$ cat src/rtl/uart_pkg.sv
// Shared UART definitions: receiver FSM states, parity-mode encoding and the
// parity helper, which is also used by uart_tx.
package uart_pkg;

  typedef enum logic [2:0] {
    ST_IDLE,
    ST_START,
    ST_DATA,
    ST_PARITY,
    ST_STOP,
    ST_GAP,
    ST_DONE,
    ST_BREAK
  } rx_state_t;

  typedef enum logic [2:0] {
    PAR_NONE,
    PAR_EVEN,
    PAR_ODD,
    PAR_LOW,
    PAR_HIGH
  } parity_mode_t;

  // Maps the single-character PARITY parameter ("N","E","O","L","H") to a mode.
  function automatic parity_mode_t parity_mode(input logic [7:0] c);
    case (c)
      "N":     return PAR_NONE;
      "E":     return PAR_EVEN;
      "O":     return PAR_ODD;
      "H":     return PAR_HIGH;
      default: return PAR_LOW;
    endcase
  endfunction

  // Data is zero-extended to 9 bits; the unused upper bits leave the XOR unchanged.
  function automatic logic expected_parity(input logic [8:0] data, input parity_mode_t mode);
    case (mode)
      PAR_EVEN: return ^data;
      PAR_ODD:  return ~^data;
      PAR_HIGH: return 1'b1;
      default:  return 1'b0;
    endcase
  endfunction

endpackage

$ cat src/rtl/uart_rx_sampler.sv
// Line synchroniser, bit-period counter and mid-bit sampler for uart_rx.
// UART_RX_MAJORITY_EN selects a 2-of-3 majority vote around mid-bit.
module uart_rx_sampler #(
  parameter int unsigned DIV  = 86,
  parameter int unsigned HALF = 43
) (
  input  logic clk_i,
  input  logic rst_i,
  input  logic i_rx,
  input  logic i_restart,
  output logic o_rxs,
  output logic o_fall,
  output logic o_sample,
  output logic o_bit
);

  localparam int unsigned CW = $clog2(DIV + 1);

  logic          r_meta;
  logic          r_rxs;
  logic          r_prev;
  logic [CW-1:0] r_bcnt;

  always_ff @(posedge clk_i) begin
    if (rst_i) begin
      r_meta <= 1'b1;
      r_rxs  <= 1'b1;
      r_prev <= 1'b1;
      r_bcnt <= '0;
    end else begin
      r_meta <= i_rx;
      r_rxs  <= r_meta;
      r_prev <= r_rxs;
      if (i_restart || r_bcnt == CW'(DIV - 1))
        r_bcnt <= '0;
      else
        r_bcnt <= r_bcnt + 1'b1;
    end
  end

  assign o_rxs  = r_rxs;
  assign o_fall = r_prev & ~r_rxs;

`ifdef UART_RX_MAJORITY_EN
  logic r_s0;
  logic r_s1;

  always_ff @(posedge clk_i) begin
    if (rst_i) begin
      r_s0 <= 1'b1;
      r_s1 <= 1'b1;
    end else begin
      if (r_bcnt == CW'(HALF - 2)) r_s0 <= r_rxs;
      if (r_bcnt == CW'(HALF - 1)) r_s1 <= r_rxs;
    end
  end

  // Third vote is the live value at HALF, so the strobe moves one cycle later.
  assign o_sample = (r_bcnt == CW'(HALF));
  assign o_bit    = (r_s0 & r_s1) | (r_s0 & r_rxs) | (r_s1 & r_rxs);
`else
  assign o_sample = (r_bcnt == CW'(HALF - 1));
  assign o_bit    = r_rxs;
`endif

endmodule

$ cat src/rtl/uart_rx.sv
// Multi-word UART receiver: collects WORD_COUNT characters into one bus with a
// one-cycle valid strobe. UART_RX_MAJORITY_EN enables majority bit sampling.
module uart_rx
  import uart_pkg::*;
#(
  parameter int unsigned CLK_RATE   = 10000000,
  parameter int unsigned BAUD_RATE  = 115200,
  parameter int unsigned WORD_LEN   = 8,
  parameter int unsigned WORD_COUNT = 8,
  parameter logic [7:0]  PARITY     = "L",
  parameter int unsigned STOP       = 1,
  parameter int unsigned GAP_BITS   = 16
) (
  input  logic                           clk_i,
  input  logic                           rst_i,
  input  logic                           rx_i,
  output logic [WORD_LEN*WORD_COUNT-1:0] rx_data_o,
  output logic                           rx_valid_o,
  output logic                           rx_parity_err_o,
  output logic                           rx_frame_err_o,
  output logic                           rx_timeout_o,
  output logic                           rx_busy_o
);

  localparam int unsigned  DIV     = CLK_RATE / BAUD_RATE;
  localparam int unsigned  HALF    = DIV / 2;
  localparam int unsigned  FW      = WORD_LEN * WORD_COUNT;
  localparam int unsigned  IDX_W   = (WORD_COUNT > 1) ? $clog2(WORD_COUNT) : 1;
  localparam int unsigned  GAP_LIM = GAP_BITS * DIV;
  localparam parity_mode_t PMODE   = parity_mode(PARITY);

  rx_state_t           r_state;
  logic [IDX_W-1:0]    r_idx;
  logic [3:0]          r_bit;
  logic                r_stop;
  logic [31:0]         r_gap;
  logic                r_perr;
  logic [WORD_LEN-1:0] r_word;
  logic [FW-1:0]       r_frame;
  logic [FW-1:0]       r_data;
  logic                r_valid;
  logic                r_perr_out;
  logic                r_ferr;
  logic                r_tout;
  logic                r_busy;

  logic                w_rxs;
  logic                w_fall;
  logic                w_sample;
  logic                w_bit;
  logic                w_restart;
  logic [8:0]          w_word9;
  logic [FW-1:0]       w_frame;

  assign w_restart = (r_state == ST_IDLE || r_state == ST_GAP) && w_fall;

  uart_rx_sampler #(
    .DIV  (DIV),
    .HALF (HALF)
  ) u_sampler (
    .clk_i     (clk_i),
    .rst_i     (rst_i),
    .i_rx      (rx_i),
    .i_restart (w_restart),
    .o_rxs     (w_rxs),
    .o_fall    (w_fall),
    .o_sample  (w_sample),
    .o_bit     (w_bit)
  );

  assign w_word9 = 9'(r_word);

  // Frame image with the word in flight merged into its slot.
  always_comb begin
    w_frame = r_frame;
    for (int unsigned k = 0; k < WORD_COUNT; k++)
      if (r_idx == IDX_W'(k)) w_frame[k*WORD_LEN +: WORD_LEN] = r_word;
  end

  always_ff @(posedge clk_i) begin
    if (rst_i) begin
      r_state    <= ST_IDLE;
      r_idx      <= '0;
      r_bit      <= '0;
      r_stop     <= 1'b0;
      r_gap      <= '0;
      r_perr     <= 1'b0;
      r_word     <= '0;
      r_frame    <= '0;
      r_data     <= '0;
      r_valid    <= 1'b0;
      r_perr_out <= 1'b0;
      r_ferr     <= 1'b0;
      r_tout     <= 1'b0;
      r_busy     <= 1'b0;
    end else begin
      r_valid    <= 1'b0;
      r_perr_out <= 1'b0;
      r_ferr     <= 1'b0;
      r_tout     <= 1'b0;
      case (r_state)
        ST_IDLE: begin
          if (w_fall) begin
            r_state <= ST_START;
            r_busy  <= 1'b1;
          end
        end
        ST_START: begin
          if (w_sample) begin
            if (w_bit) begin
              r_state <= (r_idx == '0) ? ST_IDLE : ST_GAP;
              if (r_idx == '0) r_busy <= 1'b0;
            end else begin
              r_state <= ST_DATA;
              r_bit   <= '0;
            end
          end
        end
        ST_DATA: begin
          if (w_sample) begin
            r_word <= {w_bit, r_word[WORD_LEN-1:1]};
            if (r_bit == 4'(WORD_LEN - 1)) begin
              r_state <= (PMODE == PAR_NONE) ? ST_STOP : ST_PARITY;
              r_stop  <= 1'b0;
            end else begin
              r_bit <= r_bit + 1'b1;
            end
          end
        end
        ST_PARITY: begin
          if (w_sample) begin
            if (w_bit != expected_parity(w_word9, PMODE)) r_perr <= 1'b1;
            r_state <= ST_STOP;
            r_stop  <= 1'b0;
          end
        end
        ST_STOP: begin
          if (w_sample) begin
            if (!w_bit) begin
              r_ferr  <= 1'b1;
              r_state <= ST_BREAK;
              r_busy  <= 1'b0;
              r_idx   <= '0;
              r_perr  <= 1'b0;
            end else if (r_stop == 1'(STOP - 1)) begin
              if (r_idx == IDX_W'(WORD_COUNT - 1)) begin
                r_state    <= ST_DONE;
                r_data     <= w_frame;
                r_valid    <= 1'b1;
                r_perr_out <= r_perr;
                r_busy     <= 1'b0;
              end else begin
                r_frame <= w_frame;
                r_idx   <= r_idx + 1'b1;
                r_gap   <= '0;
                r_state <= ST_GAP;
              end
            end else begin
              r_stop <= 1'b1;
            end
          end
        end
        ST_GAP: begin
          if (w_fall) begin
            r_state <= ST_START;
          end else if (r_gap == 32'(GAP_LIM - 1)) begin
            r_tout  <= 1'b1;
            r_state <= ST_IDLE;
            r_busy  <= 1'b0;
            r_idx   <= '0;
            r_perr  <= 1'b0;
          end else begin
            r_gap <= r_gap + 1'b1;
          end
        end
        ST_DONE: begin
          r_state <= ST_IDLE;
          r_idx   <= '0;
          r_perr  <= 1'b0;
        end
        ST_BREAK: begin
          if (w_rxs) r_state <= ST_IDLE;
        end
        default: r_state <= ST_IDLE;
      endcase
    end
  end

  assign rx_data_o       = r_data;
  assign rx_valid_o      = r_valid;
  assign rx_parity_err_o = r_perr_out;
  assign rx_frame_err_o  = r_ferr;
  assign rx_timeout_o    = r_tout;
  assign rx_busy_o       = r_busy;

endmodule

$ cat config.mk
export PLATFORM = asap7
export DESIGN_NAME = uart_rx
export DESIGN_NICKNAME = d
export VERILOG_FILES = /design/src/rtl/uart_pkg.sv /design/src/rtl/uart_rx_sampler.sv /design/src/rtl/uart_rx.sv
export SDC_FILE = /design/constraint.sdc
export NUM_CORES = 1
export LEC_CHECK = 0
export BUFFER_PORTS_ARGS = -buffer_cell BUFx4_ASAP7_75t_R
export CORE_MARGIN = 1
export CORE_UTILIZATION = 53
export CORNER = WC
export CTS_CLUSTER_SIZE = 12
export DETAILED_ROUTE_END_ITERATION = 6
export GPL_ROUTABILITY_DRIVEN = 1
export PLACE_DENSITY = 0.75
export SYNTH_ARGS = -nofsm -noshare
export SYNTH_HDL_FRONTEND = slang
export SYNTH_HIERARCHICAL = 1
export SYNTH_MINIMUM_KEEP_SIZE = 0
export SYNTH_SLANG_ARGS = --single-unit
$ cat constraint.sdc
# times in ps, capacitances in fF
create_clock -name clk_i -period 660 [get_ports clk_i]
set_input_delay 66 -clock clk_i [delete_from_list [all_inputs] [get_ports clk_i]]
set_output_delay 66 -clock clk_i [all_outputs]
set_load 5 [all_outputs]
* Yosys cells after proc, flatten, opt, wreduce, memory -nomap -nowiden
Cells that the tools add are included.
** Word-level totals
- Bits of input ports :: 3
- Register bits after elaboration :: 195
** Operators by class
- Mux-type cells :: 67
- Reductions and logical operators :: 26
- Bitwise logic cells :: 7
- $add $sub $neg :: 4
- Equal/unequal tests :: 41
** Operator list (count)
- 32-bit 2-to-1 mux :: 6
- 8-bit 2-to-1 mux :: 8
- 32-bit one-hot mux with 2 select lines :: 1
- 3-bit 2-to-1 mux :: 18
- 32-bit by 1-bit adder with 32-bit output, second input constant :: 1
- 32-bit by 11-bit equality test with 1-bit output, second input constant :: 1
- 3-bit equality test, second input constant :: 8
- 3-bit one-hot mux with 8 select lines :: 1
- 1-bit 2-to-1 mux :: 23
- 2-bit inequality test, second input constant :: 10
- 2-bit by 1-bit inequality test with 1-bit output, second input constant :: 9
- 4-bit 2-to-1 mux :: 4
- 5-bit AND reduction :: 3
- 7-bit AND reduction :: 2
- 3-bit by 2-bit equality test with 1-bit output, second input constant :: 4
- 6-bit AND reduction :: 2
- 10-bit AND reduction :: 1
- 3-bit inequality test, second input constant :: 3
- 3-bit one-hot mux with 3 select lines :: 1
- 9-bit AND reduction :: 1
- 1-bit one-hot mux with 4 select lines :: 2
- 4-bit one-hot mux with 2 select lines :: 1
- 4-bit nonzero test :: 2
- 7-bit by 1-bit adder with 7-bit output, second input constant :: 1
- 21 further kinds :: 32

* Logic depth before layout (Yosys ltp)
Gate-level depths: netlist of the first run.
- Depth in word-level cells :: 6
- Mapped depth :: 13
- Gate-level depth less buffers :: 9

* Hierarchy
Netlist of the first run, hierarchy kept.
** By module, submodules not included
- uart_rx :: seq. area each 51.322 sq um, area each 127.867 sq um, cells each 1024, times used 1
- uart_rx_sampler :: seq. area each 2.916 sq um, area each 6.867 sq um, cells each 51, times used 1

* Least setup slack after synthesis of the first run
OpenSTA, ideal clock, no wires.
- Path type :: register -> register
- Start :: register u_sampler.r_bcnt[1]
- End :: register r_frame[54]
- Slack :: 31.4 ps
- Required time :: 632.4 ps
- Data arrival time :: 601.0 ps
- Path buffers :: 5
- Cell stages (with the launch flop) :: 14
- Path through :: DFFHQNx1 INVx1 AND4x1 AND4x2 BUFx3 NAND2x1 OR3x1 BUFx3 OR4x1 BUFx2 BUFx3 NAND2x1 OA211x2 BUFx2
** Between the ends
- Longest elaborated chain between the ends :: 2
** RTL lines
- start: declaration :: RTL line uart_rx_sampler.sv:22 : logic [CW-1:0] r_bcnt;
- start signal: assignment :: RTL line uart_rx_sampler.sv:37 : r_bcnt <= r_bcnt + 1'b1;
- 7-bit by 6-bit equality test with 1-bit output :: RTL line uart_rx_sampler.sv:62 : assign o_sample = (r_bcnt == CW'(HALF - 1));
- named net w_sample :: RTL line uart_rx.sv:49 : logic w_sample;
- 5-bit AND reduction (no source line)
- end signal: assignment :: RTL line uart_rx.sv:153 : r_frame <= w_frame;
- end: declaration :: RTL line uart_rx.sv:39 : logic [FW-1:0] r_frame;
The timed path passes the listed nets, and every way through them passes these cells.
A chain may end at the register's enable or synchronous reset.

* Worst setup path in the final report of the first run
- Start :: register u_sampler.r_bcnt[1]
- End :: register r_frame[16]
The elaborated chain is that of the path after synthesis.

==> flow_metrics.env, run 1 <==
export IMPL_critPathMaxFanout=16
export IMPL_fillCellCount=1198
export IMPL_final_min_clock_period_ps=616
export IMPL_p_leak_nw=1940
export IMPL_synth_cell_types=37
export IMPL_syn_avg_cell_area_um2=0.125
export IMPL_cts_buffers=17
export IMPL_io_pins=72
export IMPL_clock_latency_ps=128
export IMPL_setup_ws_ps=43.9
export IMPL_synth_top_area_frac=0.403
export IMPL_gp_congestion=0.542
export IMPL_synthCells=1075
export IMPL_yosysTopAreaCell="DFFHQNx1"
export IMPL_post_cts_resized=0
export IMPL_ys_warn_count=33
export IMPL_portBuffers=71
export IMPL_wl_per_cell_um=2.06
export IMPL_synthesis_nets=1078
export IMPL_cts_tree="built"
export IMPL_vdd_drop_max_mv=1.47
export IMPL_grt_pass1_vias=7658
export IMPL_status="completed"
export IMPL_critPathArrivalTime_ps=720
export IMPL_path_clk_slew_ps=28
export IMPL_stdcell_count=1115
export IMPL_p_total_mw=0.490
export IMPL_ant_nets=0
export IMPL_final_cell_area_um2=138
export IMPL_die_y_um=17.9
export IMPL_clock_path_buffers=2
export IMPL_cts_sinks=186
export IMPL_finalSetupViolCount=0
export IMPL_dieArea_um2=322
export IMPL_seq_area_um2=54.2
export IMPL_grt_overflow=0
export IMPL_start_util=0.542
export IMPL_slew_violations=0
export IMPL_fin_setup_tns_ps=0
export IMPL_syn_to_final_growth_pct=2.59
export IMPL_root_buffer="BUFx4"
export IMPL_crit_type="reg -> reg"
export IMPL_ys_ff_latch=186
export IMPL_rsz0062_at_grt="false"
export IMPL_grt_pass1_wl_um=3730
export IMPL_multi_input_area_um2=58.3
export IMPL_finalWirelength_um=2300
export IMPL_cts_htree_levels=4
export IMPL_fin_crit_sh=0.934
export IMPL_synthTopCellsByArea="DFFHQNx1, BUFx2, OA211x2"
export IMPL_slew_headroom=0.304
export IMPL_cp_end_kind="flip-flop"
export IMPL_grtUsageTotal=0.0865
export IMPL_row_count=58
export IMPL_coreArea_um2=249
export IMPL_crit_required_ps=764
export IMPL_async_reset_ff_frac=0
export IMPL_tightest_slew_ps=223
export IMPL_dp_slack_ps=55.0
export IMPL_placedCellCount=1081
export IMPL_yosys_top_cells_count="DFFHQNx1, BUFx2, INVx1"
export IMPL_n_antenna_cell=0
export IMPL_route_detailed_drc=0
export IMPL_dr_pass1_iters=4
export IMPL_num_vias=8584
export IMPL_hold_violations=0
export IMPL_synth_main_ff_cell="DFFHQNx1"
export IMPL_dpl_hpwl_um=1490
export IMPL_ys_seq_area_frac=0.403
export IMPL_via_per_inst=7.70
export IMPL_fmax_mhz=1620
export IMPL_post_dp_cell_area_um2=131
export IMPL_drive_above_1_share=0.292
export IMPL_cp_start_kind="flip-flop"
export IMPL_die_w_um=17.9
export IMPL_drtIter0Drc=203
export IMPL_grt_max_degree=51
export IMPL_yosysMostFrequentCell="DFFHQNx1"
export IMPL_syn_area_um2=135
export IMPL_min_path_type="in -> reg"
export IMPL_power_density_nw_per_um2=3540
export IMPL_nNetsFinal=989
export IMPL_clock_skew_ps=10.1
export IMPL_max_cap_violations=0
## metal layers
metal | vias up | routed length, um | global-route usage | share of wire
M3 | 465 | 1060 | 0.159 | 0.46
M1 | 3413 | - | - | -
M7 | - | 0 | 0 | 0
M6 | 0 | 0 | 0 | 0
M5 | 0 | 46 | 0.0203 | 0.020
M2 | 4652 | 995 | 0.224 | 0.43
M4 | 54 | 204 | 0.0217 | 0.089
## flip-flops by register name, indices dropped and copies added, names as in the netlist
name              count
u_sampler/r_bcnt      7
r_word                8
r_state               3
rx_data_o            64
r_idx                 3
rx_busy_o             1
rx_timeout_o          1
u_sampler/r_meta      1
r_perr                1
r_bit                 4
u_sampler/r_prev      1
r_frame              56
rx_parity_err_o       1
rx_valid_o            1
r_gap                32
u_sampler/o_bit       1
rx_frame_err_o        1
## final cells by class
class,count,share of cell area
multi-input combinational,542,0.422
tap,116,0.0245
clock buffer,17,0.0244
clock inverter,15,0.0244
sequential,186,0.392
inverter,144,0.0459
timing repair buffer,95,0.0665
## worst paths after layout
kind	start	end	slack (ps)	cells past startpoint
max	u_sampler/r_bcnt[1]	r_frame[16]	44	8
min	rx_i	u_sampler/r_meta	10	3
max reg2reg	u_sampler/r_bcnt[1]	r_frame[16]	44	8
min reg2reg	u_sampler/r_meta	u_sampler/o_bit	68	1
## cells in the final DEF, fill, tap and decap left out, types with 16 or more instances in the layout
cell / n
NAND2x1: 89
AND4x1: 42
BUFx2: 19
AO32x1: 16
BUFx10: 16
DFFHQNx1: 186
BUFx4: 72
NOR2x1: 38
AO21x1: 33
AND3x1: 17
INVx1: 142
OAI21x1: 21
AOI211x1: 35
OR5x1: 31
OA211x2: 111
OR3x1: 30
## cell families after synthesis
group	share of synthesized area
AOI/OAI and AO/OA	0.213
buffers and inverters	0.164
and+or+nand+nor	0.214
DFF	0.403
xor gates and xnor gates	0.00595
## worst max-delay path, stage by stage (launching register included)
cell and delay [ps]:
DFFHQNx1 107, INVx1 30, AND4x1 46, AND4x2 76, NAND2x1 23, OR3x1 80, OR4x1 137, NAND2x1 40
OA211x2 46
## what timing repair did
action / 4_1_cts / 5_1_grt
endpoints found under the hold margin: 2 / 0
setup buffers: 0 / 0
endpoints found under the setup margin: 0 / 0
hold buffers: 2 / 0
## report_power, final
group	switching, mW	internal [mW]
Clock	0.113	0.0983
Sequential	0.00134	0.263
Combinational	0.00761	0.00395
## through the flow
step,utilization,hold slack [ps]
2_1_floorplan,-,67.4
3_3_place_gp,0.528,68.2
3_5_place_dp,0.528,68.3
4_1_cts,0.556,6.53
5_1_grt,0.556,1.92
6_report,0.556,10.1
Power figures use the tool's default switching activity.
==> inputs of run 2 (changes only) <==
- BUFFER_PORTS_ARGS: -buffer_cell BUFx4_ASAP7_75t_R -> not set
- DONT_BUFFER_PORTS: not set -> 1
- PLACE_DENSITY: 0.75 -> 0.73
==> flow_metrics.env, run 2 (synthesis results as in run 1) <==
export IMPL_status="completed"
export IMPL_finalWirelength_um=2290
export IMPL_drive_above_1_share=0.241
export IMPL_path_clk_slew_ps=27
export IMPL_tightest_slew_ps=246
export IMPL_clock_skew_ps=10.3
export IMPL_stdcell_count=1047
export IMPL_grt_max_degree=87
export IMPL_coreArea_um2=249
export IMPL_crit_chain="INVx1 > AND4x1 > AND4x2 > NAND2x1 > OR3x1 > OR2x2 > BUFx6f > AOI211x1"
export IMPL_p_sw_mw=0.114
export IMPL_portBuffers=0
export IMPL_final_util=0.526
export IMPL_root_buffer="BUFx4"
export IMPL_dpl_hpwl_um=1450
export IMPL_slew_headroom=0.231
export IMPL_critPathArrivalTime_ps=712
export IMPL_via_per_inst=7.94
export IMPL_cts_buffers=17
export IMPL_min_path_type="in -> reg"
export IMPL_cts_sinks=186
export IMPL_syn_to_final_growth_pct=-2.99
export IMPL_swShare=0.230
export IMPL_fin_crit_sh=0.936
export IMPL_mostFrequentLayoutCell="DFFHQNx1"
export IMPL_fmax_mhz=1620
export IMPL_slew_violations=0
export IMPL_grtUsageTotal=0.0853
export IMPL_fin_setup_tns_ps=0
export IMPL_grt_overflow=0
export IMPL_ant_nets=0
export IMPL_layout_cells_most_common_list="DFFHQNx1, INVx1, OA211x2"
export IMPL_clock_latency_ps=128
export IMPL_cts_hold_buffers=5
export IMPL_p_clk_frac=0.439
export IMPL_fillCellCount=1233
export IMPL_final_min_clock_period_ps=618
export IMPL_p_leak_nw=1660
export IMPL_crit_type="reg -> reg"
export IMPL_dieArea_um2=322
export IMPL_power_frac_comb=0.027
export IMPL_die_y_um=17.9
export IMPL_multi_input_area_um2=58.3
export IMPL_cts_htree_levels=4
export IMPL_crit_required_ps=754
export IMPL_cp_end_kind="flip-flop"
export IMPL_clock_path_buffers=2
export IMPL_placedCellCount=1011
export IMPL_power_density_nw_per_um2=3790
export IMPL_start_util=0.542
export IMPL_slowest_stage="OR2x2"
export IMPL_vdd_drop_max_mv=2.36
export IMPL_drtIter0Drc=292
export IMPL_grt_pass1_vias=7200
export IMPL_postCtsSetupBuffers=0
export IMPL_wl_per_cell_um=2.19
export IMPL_grt_pass1_wl_um=3650
export IMPL_gp_congestion=0.544
export IMPL_finalSetupViolCount=0
export IMPL_nNetsFinal=923
export IMPL_max_cap_violations=0
export IMPL_intPower_mw=0.380
export IMPL_dr_pass1_iters=4
export IMPL_hold_violations=0
export IMPL_num_vias=8311
export IMPL_cp_start_kind="flip-flop"
export IMPL_io_pins=72
export IMPL_critPathMaxFanout=26
export IMPL_route_detailed_drc=0
export IMPL_slowest_delay_ps=114
export IMPL_rsz0062_at_grt="false"
export IMPL_largest_reg_flops=64
export IMPL_n_antenna_cell=0
export IMPL_p_seq_frac=0.534
export IMPL_die_w_um=17.9
export IMPL_seq_area_um2=54.2
export IMPL_row_count=58
export IMPL_cts_tree="built"
## run 2: power by group through the flow
stage / combinational, mW / sequential, mW / clock, mW
CTS: 0.0132 / 0.265 / 0.219
global placement: 0.0104 / 0.274 / 0
floorplan: 0.0132 / 0.274 / 0
global route: 0.0140 / 0.265 / 0.226
detailed placement: 0.0104 / 0.274 / 0
finish: 0.0132 / 0.265 / 0.217
## run 2: final cells by class
| cell class | count | area share |
|---|---|---|
| Clock buffer | 20 | 0.0316 |
| Timing Repair Buffer | 29 | 0.0177 |
| Inverter | 144 | 0.0485 |
| Tap cell | 116 | 0.0259 |
| Clock inverter | 10 | 0.0151 |
| Multi-Input combinational cell | 542 | 0.446 |
| Sequential cell | 186 | 0.415 |
## run 2: worst paths after layout
kind / end / from / cells after the start / slack, ps
worst max register to register: rx_data_o[2] / u_sampler/r_bcnt[3] / 8 / 42
worst max-delay path: rx_data_o[2] / u_sampler/r_bcnt[3] / 8 / 42
worst min-delay path: r_bit[2] / rst_i / 3 / 22
worst min register to register: u_sampler/o_bit / u_sampler/r_meta / 1 / 67
## run 2: metal layers
layer / vias to the layer above / track usage / wire, um
M1: 3279 / - / -
M2: 4537 / 0.224 / 1010
M3: 445 / 0.155 / 1060
M4: 50 / 0.0260 / 192
M5: 0 / 0.0143 / 33
M6: 0 / 0 / 0
M7: - / 0 / 0
## run 2: metrics by stage
| stage | power (mW) | instance area, um2 | setup slack, ps | hold slack [ps] |
|---|---|---|---|---|
| CTS | 0.497 | 131 | 48.5 | 4.69 |
| global route | 0.505 | 131 | 16.0 | 16.8 |
| floorplan | 0.287 | 135 | 31.4 | 67.4 |
| detailed placement | 0.285 | 124 | 55.5 | 67.9 |
| global placement | 0.285 | 124 | 67.0 | 68.6 |
| finish | 0.495 | 131 | 41.9 | 21.9 |
## run 2: critical path: cells and delay by family (launching register included)
family | cells | cell delay [ps]
simple gates | 5 | 348
compound gates | 1 | 26
buf+inv | 2 | 107
flops | 1 | 88
==> inputs of run 3 (changes only) <==
- SLEW_MARGIN: not set -> 20
- clock period: 660 -> 780 ps (I/O delays scaled with it)
==> flow_metrics.env, run 3 (synthesis results as in run 1) <==
export IMPL_cts_htree_levels=4
export IMPL_critPathArrivalTime_ps=774
export IMPL_start_util=0.542
export IMPL_drtIter0Drc=228
export IMPL_slew_headroom=0.240
export IMPL_grt_overflow=0
export IMPL_min_path_type="in -> reg"
export IMPL_nNetsFinal=913
export IMPL_clock_path_buffers=2
export IMPL_crit_required_ps=875
export IMPL_intPower_mw=0.324
export IMPL_power_frac_comb=0.027
export IMPL_via_per_inst=7.93
export IMPL_seq_area_um2=54.2
export IMPL_ant_nets=0
export IMPL_cts_sinks=186
export IMPL_post_dp_cell_area_um2=123
export IMPL_gp_congestion=0.550
export IMPL_postCtsSetupBuffers=0
export IMPL_grt_max_degree=83
export IMPL_n_antenna_cell=0
export IMPL_wl_m2_um=972
export IMPL_finalSetupViolCount=0
export IMPL_max_cap_violations=0
export IMPL_wl_per_cell_um=2.20
export IMPL_swShare=0.236
export IMPL_final_util=0.527
export IMPL_hold_violations=0
export IMPL_p_clk_frac=0.447
export IMPL_cp_start_kind="flip-flop"
export IMPL_final_min_clock_period_ps=680
export IMPL_final_cell_area_um2=131
export IMPL_root_buffer="BUFx4"
export IMPL_hold_ws_ps=0.0821
export IMPL_dr_wl_m4_um=194
export IMPL_mostFrequentLayoutCell="DFFHQNx1"
export IMPL_tightest_slew_ps=243
export IMPL_io_pins=72
export IMPL_placedCellCount=1001
export IMPL_path_clk_slew_ps=28
export IMPL_cp_end_kind="flip-flop"
export IMPL_fin_crit_sh=0.871
export IMPL_dr_pass1_iters=6
export IMPL_portBuffers=0
export IMPL_layout_cells_most_common_list="DFFHQNx1, INVx1, OA211x2"
export IMPL_grt_pass1_vias=7280
export IMPL_grt_pass1_wl_um=3630
export IMPL_fillCellCount=1204
export IMPL_cts_hold_buffers=4
export IMPL_slew_violations=0
export IMPL_multi_input_area_um2=58.3
export IMPL_status="completed"
export IMPL_dpl_hpwl_um=1440
export IMPL_syn_to_final_growth_pct=-2.74
export IMPL_route_detailed_drc=0
export IMPL_clock_skew_ps=9.03
export IMPL_row_count=58
export IMPL_fmax_mhz=1470
export IMPL_finalWirelength_um=2290
export IMPL_largest_reg_flops=64
export IMPL_power_density_nw_per_um2=3250
export IMPL_die_w_um=17.9
export IMPL_dieArea_um2=322
export IMPL_die_y_um=17.9
export IMPL_fin_setup_tns_ps=0
export IMPL_coreArea_um2=249
export IMPL_clock_latency_ps=129
export IMPL_p_sw_mw=0.101
export IMPL_vdd_drop_max_mv=1.45
export IMPL_crit_type="reg -> reg"
export IMPL_cts_buffers=17
export IMPL_p_leak_nw=1650
export IMPL_num_vias=8241
export IMPL_critPathMaxFanout=26
export IMPL_cts_tree="built"
export IMPL_routed_wl_m3_um=1070
export IMPL_grtUsageTotal=0.0849
export IMPL_rsz0062_at_grt="false"
export IMPL_stdcell_count=1039
export IMPL_p_seq_frac=0.526
export IMPL_drive_above_1_share=0.234
run 3: changes by cell type in the layout (fill, tap and decap cells not counted):
cell,delta
BUFx10,+1
INVx6,-4
BUFx2,-9
BUFx12f,+1
BUFx3,-1
CKINVDCx10,+1
CKINVDCx8,+1
INVx5,+2
BUFx6f,-1
CKINVDCx6p67,+1
run 3: cell type report:
cell class,count,area share
clock inverter,11,0.0208
timing repair buffer,19,0.0139
multi-input combinational,542,0.445
sequential,186,0.414
clock buffer,21,0.0320
tap,116,0.0258
inverter,144,0.0484
run 3: final timing paths:
| check | slack [ps] | end | depth (start not counted) | from |
|---|---|---|---|---|
| max | 100 | rx_data_o[4] | 8 | u_sampler/r_bcnt[1] |
| min | 0.08 | r_bit[2] | 2 | rst_i |
| max reg2reg | 100 | rx_data_o[4] | 8 | u_sampler/r_bcnt[1] |
| min reg2reg | 67 | u_sampler/o_bit | 1 | u_sampler/r_meta |
run 3: worst max-delay path, stage by stage (launching register included):
cell,delay [ps]
DFFHQNx1,107
INVx1,29
AND4x1,46
AND4x2,76
NAND2x1,24
OR3x1,107
OR2x2,118
BUFx3,97
AOI211x1,30
run 3: power groups by stage:
stage | Combinational, mW | Sequential [mW] | Clock (mW)
after global routing | 0.0119 | 0.224 | 0.199
final | 0.0113 | 0.224 | 0.191
after global placement | 0.00852 | 0.232 | 0
after floorplan | 0.0114 | 0.232 | 0
after CTS | 0.0108 | 0.224 | 0.192
after detailed placement | 0.00851 | 0.232 | 0
run 3: stage by stage:
stage	total power [mW]	setup slack, ps
floorplan	0.244	151
global placement	0.241	127
detailed placement	0.241	118
CTS	0.427	108
global route	0.435	73.4
finish	0.426	100
run 3: metal layers:
layer / GRT usage / up-vias / part of all wire
M7: 0 / - / 0
M6: 0 / 0 / 0
M5: 0.0189 / 0 / 0.021
M4: 0.0249 / 60 / 0.085
M3: 0.156 / 414 / 0.47
M2: 0.217 / 4507 / 0.42
M1: - / 3260 / -
